===== config.mk =====
export PLATFORM = ihp-sg13g2
export DESIGN_NAME = median3_stream
export DESIGN_NICKNAME = d
export VERILOG_FILES = /design/src/rtl/median3_stream.sv
export SDC_FILE = /design/constraint.sdc
export NUM_CORES = 1
export LEC_CHECK = 0
export ABC_CLOCK_PERIOD_IN_PS = 5500
export BUFFER_PORTS_ARGS = -buffer_cell sg13g2_buf_4
export CORE_MARGIN = 20
export CORE_UTILIZATION = 40
export DETAILED_ROUTE_END_ITERATION = 10
export PLACE_DENSITY_LB_ADDON = 0.1
export SETUP_SLACK_MARGIN = 0.5
export SLEW_MARGIN = 40
export SYNTH_ARGS = -nofsm -noshare
export SYNTH_HDL_FRONTEND = slang
export SYNTH_SLANG_ARGS = --single-unit

===== constraint.sdc =====
create_clock -name clk -period 5.5 [get_ports clk]
set_clock_uncertainty 0.05 [all_clocks]
set_input_delay 0.55 -clock clk [delete_from_list [all_inputs] [get_ports clk]]
set_output_delay 0.55 -clock clk [all_outputs]
set_load 0.1 [all_outputs]

===== src/rtl/median3_stream.sv =====
// Streaming 3-tap order-statistic filter (median/min/max/centre) with
// valid/ready handshakes on both sides and a registered result.
module median3_stream #(
  parameter int WIDTH = 8
) (
  input  logic             clk,
  input  logic             rst_n,
  input  logic             flush,
  input  logic             in_valid,
  output logic             in_ready,
  input  logic [WIDTH-1:0] in_data,
  input  logic [1:0]       mode,
  output logic             out_valid,
  input  logic             out_ready,
  output logic [WIDTH-1:0] out_data,
  output logic             primed
);

  typedef enum logic [1:0] {
    MODE_MED = 2'b00,
    MODE_MIN = 2'b01,
    MODE_MAX = 2'b10,
    MODE_CTR = 2'b11
  } mode_t;

  logic [1:0]       fill_reg, fill_next;
  logic [WIDTH-1:0] w1_reg, w1_next;
  logic [WIDTH-1:0] w2_reg, w2_next;
  logic [WIDTH-1:0] out_data_reg, out_data_next;
  logic             out_valid_reg, out_valid_next;
  logic             primed_reg, primed_next;

  logic             full;
  logic             accept;
  logic             a_ge_b, b_ge_c, a_ge_c;
  logic [WIDTH-1:0] med_val, min_val, max_val, result;

  assign full     = (fill_reg == 2'd2);
  // Warm-up never blocks: no result is produced, so the output register is irrelevant.
  assign in_ready = !flush && (!full || !out_valid_reg || out_ready);
  assign accept   = in_valid && in_ready;

  // a = incoming sample, b = w1, c = w2
  assign a_ge_b = (in_data >= w1_reg);
  assign b_ge_c = (w1_reg  >= w2_reg);
  assign a_ge_c = (in_data >= w2_reg);

  always_comb begin
    if (a_ge_b) begin
      med_val = b_ge_c ? w1_reg : (a_ge_c ? w2_reg : in_data);
      min_val = b_ge_c ? w2_reg : w1_reg;
      max_val = a_ge_c ? in_data : w2_reg;
    end else begin
      med_val = a_ge_c ? in_data : (b_ge_c ? w2_reg : w1_reg);
      min_val = a_ge_c ? w2_reg : in_data;
      max_val = b_ge_c ? w1_reg : w2_reg;
    end
  end

  always_comb begin
    case (mode_t'(mode))
      MODE_MED: result = med_val;
      MODE_MIN: result = min_val;
      MODE_MAX: result = max_val;
      default:  result = w1_reg;
    endcase
  end

  always_comb begin
    fill_next      = fill_reg;
    w1_next        = w1_reg;
    w2_next        = w2_reg;
    out_data_next  = out_data_reg;
    out_valid_next = out_valid_reg;

    // flush and accept are exclusive because in_ready is low during flush
    if (flush) begin
      fill_next = 2'd0;
      w1_next   = '0;
      w2_next   = '0;
    end else if (accept) begin
      w2_next = w1_reg;
      w1_next = in_data;
      if (full) begin
        out_data_next = result;
      end else begin
        fill_next = fill_reg + 2'd1;
      end
    end

    if (accept && full) begin
      out_valid_next = 1'b1;
    end else if (out_ready) begin
      out_valid_next = 1'b0;
    end

    primed_next = (fill_next == 2'd2);
  end

  always_ff @(posedge clk) begin
    if (!rst_n) begin
      fill_reg      <= 2'd0;
      w1_reg        <= '0;
      w2_reg        <= '0;
      out_data_reg  <= '0;
      out_valid_reg <= 1'b0;
      primed_reg    <= 1'b0;
    end else begin
      fill_reg      <= fill_next;
      w1_reg        <= w1_next;
      w2_reg        <= w2_next;
      out_data_reg  <= out_data_next;
      out_valid_reg <= out_valid_next;
      primed_reg    <= primed_next;
    end
  end

  assign out_valid = out_valid_reg;
  assign out_data  = out_data_reg;
  assign primed    = primed_reg;

endmodule


### After elaboration in Yosys (flattened, before gate mapping)

Index checks and enable logic that the tools add are counted.

* bitwise logic cells: 2
* mux-type cells: 15
* add/subtract/negate cells: 1
* $lt $le $gt $ge: 3
* reduce and logical (&&, ||, !) cells: 12
* eq/ne operators: 4

Operators with widths (count)
* two-way mux 8 bit: 9
* greater-or-equal comparator 8 bit: 3
* one-hot mux 8 bit (3 select lines): 1
* equality test 2 bit (second input constant): 3
* two-way mux 2 bit: 3
* logical AND 1 bit: 3
* zero test 1 bit: 3
* AND reduction 3 bit: 1
* adder 2 x 1 -> 2 bit (second input constant): 1
* equality test 2 x 1 -> 1 bit (second input constant): 1
* zero test 2 bit: 1
* logical OR 1 bit: 2
* two-way mux 1 bit: 2
* NOT 1 bit: 2
* nonzero test 2 bit: 1
* OR reduction 2 bit: 1

* input bits: 15
* bits in registers: 28
* output and inout port bits: 11

### Longest topological paths before layout

Gate-level depths: netlist of the first run.

* depth after elaboration: 9
* gate-level depth with buffers: 13

### Worst setup path after synthesis of the first run

Ideal clock, no wire load.

* path type: input to register
* from: input port out_ready
* to: register out_data_reg[6], in the netlist out_data[6]
* library setup time: 0.127 ns
* cell stages on the path: 8
* path buffers: 1
* setup slack: 2.937 ns
* arrival time: 2.386 ns
* path through: nor2b_1 -> a21oi_1 -> nand2_1 -> nor2_1 -> buf_1 -> nand2_1 -> a221oi_1 -> a21oi_1

* longest elaborated chain between the ends: 4

RTL lines
* start: declaration: RTL line 14 `input logic out_ready,`
* logical OR 1 bit: RTL line 40 `assign in_ready = !flush && (!full || !out_valid_reg || out_ready);`
* logical AND 1 bit: RTL line 40
* net in_ready: RTL line 10 `output logic in_ready,`
* logical AND 1 bit: RTL line 41 `assign accept = in_valid && in_ready;`
* AND reduction 3 bit (no line)
* end signal: assignment: RTL line 112 `out_data_reg <= out_data_next;`
* end: declaration: RTL line 29 `logic [WIDTH-1:0] out_data_reg, out_data_next;`

The timed path passes the listed nets, and every way through them passes these cells.
A chain may end at the register's enable or synchronous reset.

### Final worst setup path of the first run

* from: input port in_data[2]
* to: register out_data_reg[4], in the netlist out_data[4]

* longest elaborated chain between the ends: 5
* elaborated cells between the ends (all ways): 10
* those cells by class: order compare: 2; mux: 8

RTL lines
* start: declaration: RTL line 11 `input logic [WIDTH-1:0] in_data,`
* greater-or-equal comparator 8 bit: RTL line 46 `assign a_ge_c = (in_data >= w2_reg);`
* two-way mux 8 bit: RTL line 50, 55
* two-way mux 8 bit: RTL line 50 `med_val = b_ge_c ? w1_reg : (a_ge_c ? w2_reg : in_data);`
* two-way mux 8 bit: RTL line 49 `if (a_ge_b) begin`
* one-hot mux 8 bit (3 select lines) (*): RTL line 61 `case (mode_t'(mode))`

Every way passes the cells marked *; elsewhere a longest branch is shown, timed or not.

==> impl_results.md, run 1 <==
- Mapped Area: 4620 um^2
- Compound-Gate Fraction of Synth Area: 27.5%
- Placed insts: 421
- CP max FO: 8
- Critical Path RT: 5.53 ns
- Root buf cell: buf_4
- Post-route ant nets: 0
- Yosys cell types: 28
- Starting density of the core: 42.3%
- Total CTS buffers: 5
- Final cell count without fillers: 426
- Post-CTS setup buffer count: 0
- Top Ports: 26
- Final setup fails: 0
- Synth top area share: 29.7%
- Yosys top cell by area: dfrbpq_1
- Pleak: 373 nW
- Synth Register Bits: 28
- Hold-fix buffers, CTS: 0
- Layout Utilization: 47.6%
- Crit path time final: 2.71 ns
- Slew headroom: 86.0%
- Total power: 0.407 mW
- Initial antenna violation count: 0
- CTS tree: built
- Routability Congestion: 0.457
- Clock buffer depth: 2
- Crit start category: input port
- CTS sink count: 28
- Register-to-Register Setup Slack: 2.86 ns
- H-tree levels: 2
- Worst r2r src: w2_reg[1]$_SDFFE_PP0P_
- Number of diodes: 0
- Sequential area share after synthesis: 29.7%
- Data arrival, critical path: 2.74 ns
- Area grow syn2layout: 12.4%
- Ys Warns: 1
- Slew Viols, Final: 0
- Cells after Synth: 368
- Tap cells: 0
- Vias in the first global route: 2718
- Post-synthesis xor/xnor area fraction: 0.314%
- Final HPWL DP: 8.31 mm
- Final worst path period share: 49.3%
- Nets@finish: 443
- FP Rows: 27
- Wire per inst: 24.7 um
- Max Clk Rate: 0.369 GHz
- CP endpoint kind: register
- Vias: 2747
- Synth top area cells: dfrbpq_1 (30%), a21oi_1 (8.8%), nand2_1 (8.5%)
- Max-fanout violation count: 0
- Max Cap Viol: 0
- Final hold vios: 0
- Worst Hold Depth: 2
- RSZ-0062 raised after global routing: false
- VDD IR max: 1.82 mV
- Clock insertion delay at the later pin of the skew report: 0.20 ns
- Fin area: 5200 um^2
- Simple-gate share of the synthesized area: 27.5%
- R2r endpoint: out_data[4]$_SDFFE_PN0P_
- I/O Buffers: 25
- CTS clk-pin slew, worst paths: 0.05 ns
- CP Class: input port to register
- Syn Area/Cell: 12.6 um^2
- Total power divided by cell area: 78.3 nW/um^2
- Setup_tns: 0 ns
- Main combinational cell family by area after synthesis: simple AND/OR/NAND/NOR gates
- Gr ovfl total: 0
- Share of cells above drive strength 1: 7.28%
- Routed WL: 10.5 mm
- HP Class: register to register
- Initial DRC Count: 260
- Status: finished clean
- 1st-pass router iterations: 4
- Die ar.: 21800 um^2
- Die width: 148 um
- Hold_sp: w2_reg[1]$_SDFFE_PP0P_
- Post-synthesis mux area share: 6.67%
- Largest net degree at the start of global routing: 9
- Via density: 6.45
- Core ar.: 10900 um^2
- Resized Gates After CTS: 0
- Vert. Die Dim: 148 um
- Overall routing resource usage: 6.71%
- Hold EP: w2_reg[1]$_SDFFE_PP0P_
- Worst-Margin Slew: 0.351 ns
- Worst-case reg-to-reg path depth: 13
- Global-route wire length before repair: 17.0 mm
- DP Area: 5120 um^2
- DRC viols: 0
[layout make-up]
| class | count | area (um^2) |
|---|---|---|
| Multi-Input combinational cell | 291 | 2870 |
| Inverter | 20 | 109 |
| Clock buffer | 5 | 72.6 |
| Fill cell | 699 | 5730 |
| Tie cell | 28 | 203 |
| Sequential cell | 28 | 1370 |
| Timing Repair Buffer | 54 | 573 |
[cell usage in the layout (no fill, tap or decap)]
cell type	synthesis	routed
nand4_1	13	13
a221oi_1	17	17
nor3_1	3	3
inv_1	20	20
and2_1	6	6
o21ai_1	41	41
nor2_1	31	31
nand3_1	6	6
and3_1	2	2
tiehi	1	28
and4_1	2	2
buf_1	21	29
mux2_1	17	17
nor4_1	3	3
nand2_1	54	54
xor2_1	1	1
or4_1	1	1
buf_4	2	30
nand2b_1	10	10
nor2b_1	11	11
a21oi_1	45	45
a21o_1	8	8
nand3b_1	6	6
nor2_2	1	1
a22oi_1	13	13
dfrbpq_1	28	28
[critical path: stages]
cell and delay [ns]:
buf_4 0.09, inv_1 0.05, a221oi_1 0.33, o21ai_1 0.15
a221oi_1 0.32, nand4_1 0.23, nand3b_1 0.13, buf_1 0.18
buf_1 0.19, nor2_2 0.05, o21ai_1 0.23, a22oi_1 0.13
a21oi_1 0.09
[metal layers]
layer   part of all wire (%)  wire [um]  vias to the layer above  GRT usage (%)
Metal5                0.0095          1                        -              0
Metal4                   3.2        339                        2         0.0426
Metal3                    43       4570                       68           10.2
Metal2                    53       5600                     1252           17.5
Metal1                     -          -                     1425              -
[power breakdown]
group          internal [mW]  switching, mW  total, mW
clock                 0.0338         0.0463     0.0804
sequential             0.276        0.00193      0.278
combinational         0.0182         0.0300     0.0482
total                  0.328         0.0782      0.407
[logic make-up (layout without fill, tap and decap cells)]
family / count (synthesis) / in the layout
other: 1 / 28
AOI/OAI and AO/OA: 124 / 124
and+or+nand+nor: 149 / 149
buffers and inverters: 48 / 79
xor gates and xnor gates: 1 / 1
DFF: 28 / 28
muxes: 17 / 17
[per-stage QoR]
stage / hold slack [ns] / setup WS, ns
final: 0.279 / 2.79
after global routing: 0.306 / 2.61
after CTS: 0.280 / 2.86
after detailed placement: 0.266 / 2.66
after global placement: 0.259 / 2.74
after floorplan: 0.264 / 2.94
[synthesized netlist by cell type]
master	number
a21o_1	8
a21oi_1	45
a221oi_1	17
a22oi_1	13
and2_1	6
and3_1	2
and4_1	2
buf_1	21
buf_2	2
buf_4	2
buf_8	3
dfrbpq_1	28
inv_1	20
mux2_1	17
nand2_1	54
nand2b_1	10
nand3_1	6
nand3b_1	6
nand4_1	13
nor2_1	31
nor2_2	1
nor2b_1	11
nor3_1	3
nor4_1	3
o21ai_1	41
or4_1	1
tiehi	1
xor2_1	1
[worst max path at each step]
stage,start,end,slack [ns],depth (start not counted)
after floorplan,out_ready,out_data[6]$_SDFFE_PN0P_,2.94,8
after global placement,in_data[2],out_data[1]$_SDFFE_PN0P_,2.74,13
after detailed placement,in_data[2],out_data[4]$_SDFFE_PN0P_,2.66,13
after CTS,in_data[2],out_data[4]$_SDFFE_PN0P_,2.86,13
after global routing,in_data[2],out_data[4]$_SDFFE_PN0P_,2.61,13
final,in_data[2],out_data[4]$_SDFFE_PN0P_,2.79,13
No activity file was read; power rests on OpenSTA's default activity.
==> run 2: changes to the inputs <==
--- a/config.mk
+++ b/config.mk
@@ -5,7 +5,7 @@
 export SDC_FILE = /design/constraint.sdc
 export NUM_CORES = 1
 export LEC_CHECK = 0
-export ABC_CLOCK_PERIOD_IN_PS = 5500
+export ABC_CLOCK_PERIOD_IN_PS = 2700
 export BUFFER_PORTS_ARGS = -buffer_cell sg13g2_buf_4
 export CORE_MARGIN = 20
 export CORE_UTILIZATION = 40
==> constraint.sdc (replaced) <==
create_clock -name clk -period 2.7 [get_ports clk]
set_clock_uncertainty 0.05 [all_clocks]
set_input_delay 0.27 -clock clk [delete_from_list [all_inputs] [get_ports clk]]
set_output_delay 0.27 -clock clk [all_outputs]
set_load 0.1 [all_outputs]
==> run 2 against run 1 <==
Effect of this change:
- non-clock buffer count is 15 higher
- global-route usage grew 0.27 points
- critical path depth shrank 1
- hold slack worse by 0.097 ns
- critical path type is now register to register
==> impl_results.md, run 2 (synthesized netlist as in run 1, its figures left out) <==
- Pleak: 368 nW (-1.5%)
- RSZ-0062 raised after global routing: false
- Vias in the first global route: 2725 (+0.26%)
- HP Class: input port to register
- Fin area: 5330 um^2 (+2.7%)
- Die width: 148 um (unchanged)
- Root buf cell: buf_4
- Worst Hold Depth: 3 (+1)
- Max Clk Rate: 0.481 GHz
- Gr ovfl total: 0 (unchanged)
- Critical Path RT: 2.74 ns (-2.79 ns)
- Crit path time final: 2.08 ns
- Slew headroom: 86.6% (+0.56 points)
- Final Worst Setup Slack: 0.619 ns (-2.17 ns)
- Clock insertion delay at the later pin of the skew report: 0.20 ns (about the same)
- 1st-pass router iterations: 4 (unchanged)
- Pre-CTS WS: 0.281 ns (-2.38 ns)
- Tap cells: 0 (unchanged)
- Overall routing resource usage: 6.98% (+0.27 points)
- Vert. Die Dim: 148 um (unchanged)
- Final cell count without fillers: 441 (+3.5%)
- I/O Buffers: 25 (unchanged)
- Vias: 2845 (+3.6%)
- Total power: 0.836 mW (+110%)
- Crit path top cell by count: a221oi_1
- CTS tree: built
- Layout Utilization: 48.8% (+1.3 points)
- Setup_tns: 0 ns (unchanged)
- VDD IR max: 3.66 mV (+100%)
- Starting density of the core: 42.3% (unchanged)
- Area grow syn2layout: 15.3%
- Largest net degree at the start of global routing: 9 (unchanged)
- CP Class: register to register
- Total power divided by cell area: 157 nW/um^2 (+100%)
- Status: finished clean
- Post-route ant nets: 0 (unchanged)
- WHS: 0.182 ns (-0.0968 ns)
- CP endpoint kind: register
- Placed insts: 423 (+0.48%)
- FP Rows: 27 (unchanged)
- Final hold vios: 0 (unchanged)
- DP Area: 5150 um^2 (+0.46%)
- Final HPWL DP: 8.53 mm (+2.6%)
- DRC viols: 0 (unchanged)
- Wire per inst: 25.0 um (+1.4%)
- Slew Viols, Final: 0 (unchanged)
- Die ar.: 21800 um^2 (unchanged)
- Initial antenna violation count: 0 (unchanged)
- CTS clk-pin slew, worst paths: 0.06 ns (about the same)
- Worst-Margin Slew: 0.336 ns (-0.0142 ns)
- Via density: 6.45 (about the same)
- Final setup fails: 0 (unchanged)
- H-tree levels: 2 (unchanged)
- Number of diodes: 0 (unchanged)
- CP max FO: 7 (-1)
- Core ar.: 10900 um^2 (unchanged)
- Clock buffer depth: 2 (unchanged)
- Commonest non-fill, non-tap cell in the layout: nand2_1
- Total CTS buffers: 5 (unchanged)
- Max-fanout violation count: 0 (unchanged)
- CTS sink count: 28 (unchanged)
- Data arrival, critical path: 2.12 ns (-0.62 ns)
- Worst path cell trace: nand2b_1, a221oi_1, o21ai_1, a221oi_1, buf_1, nand3_1, buf_1, or4_1, nand4_1, o21ai_1, a221oi_1, a21oi_1
- Crit start category: register
- Max Cap Viol: 0 (unchanged)
- Share of cells above drive strength 1: 9.30% (+2.0 points)
- Initial DRC Count: 185 (-29%)
- Most frequent cells in the layout: nand2_1 (53), a21oi_1 (44), o21ai_1 (41)
- Top Ports: 26 (unchanged)
- Crit-path slowest cell: a221oi_1
- Hold-fix buffers, CTS: 0 (unchanged)
- Final worst path period share: 77.1%
- Crit-path max cell delay: 0.23 ns (-0.10 ns)
- Global-route wire length before repair: 17.6 mm (+3.4%)
- Nets@finish: 458 (+3.4%)
- Worst-case reg-to-reg path depth: 12 (-1)
- Routed WL: 11.0 mm (+4.9%)
- Routability Congestion: 0.455 (-0.59%)
-- run 2: changes by cell type in the layout (fill, tap and decap cells not counted) --
cell and change:
buf_1 +8, buf_4 +1, nand2_1 -1, a21oi_2 +1, a21oi_1 -1, dfrbpq_2 +1, dfrbpq_1 -1, buf_2 +6
nand2_2 +1
-- run 2: final timing paths --
kind | from | end | slack (ns)
setup / recovery | w2_reg[1]$_SDFFE_PP0P_ | out_data[3]$_SDFFE_PN0P_ | 0.62
setup reg to reg | w2_reg[1]$_SDFFE_PP0P_ | out_data[3]$_SDFFE_PN0P_ | 0.62
hold reg to reg | w2_reg[5]$_SDFFE_PP0P_ | w2_reg[5]$_SDFFE_PP0P_ | 0.28
hold / removal | rst_n | out_valid$_SDFFE_PN0P_ | 0.18
-- run 2: routing by layer --
layer / vias to the layer above / wire [um] / GRT usage (%) / share of wire (%)
Metal1: 1454 / - / - / -
Metal2: 1300 / 5670 / 17.6 / 51
Metal3: 91 / 4870 / 11.0 / 44
Metal4: 0 / 480 / 0.128 / 4.4
Metal5: - / 0 / 0 / 0
-- run 2: critical path, delay by kind of cell (launching register included) --
| family | cells | cell delay, ns |
|---|---|---|
| AOI/OAI and AO/OA | 6 | 0.95 |
| buffers and inverters | 2 | 0.30 |
| DFF | 1 | 0.22 |
| and+or+nand+nor | 4 | 0.45 |
-- run 2: area by class of cell --
class | instances | area, um^2
timing repair buffer | 69 | 700
clock buffer | 5 | 72.6
sequential | 28 | 1370
inverter | 20 | 109
tie | 28 | 203
fill | 683 | 5590
multi-input combinational | 291 | 2880
-- run 2: where the power goes --
group | switching [mW] | total (mW) | internal [mW]
clock | 0.0995 | 0.169 | 0.0690
combinational | 0.0623 | 0.101 | 0.0385
sequential | 0.00398 | 0.566 | 0.562
-- run 2: timing repair --
action / 4_1_cts / 5_1_grt
gates cloned: 0 / 0
setup buffers: 7 / 6
gates resized for setup: 0 / 3
pin swaps: 3 / 6
setup endpoints to repair: 7 / 7
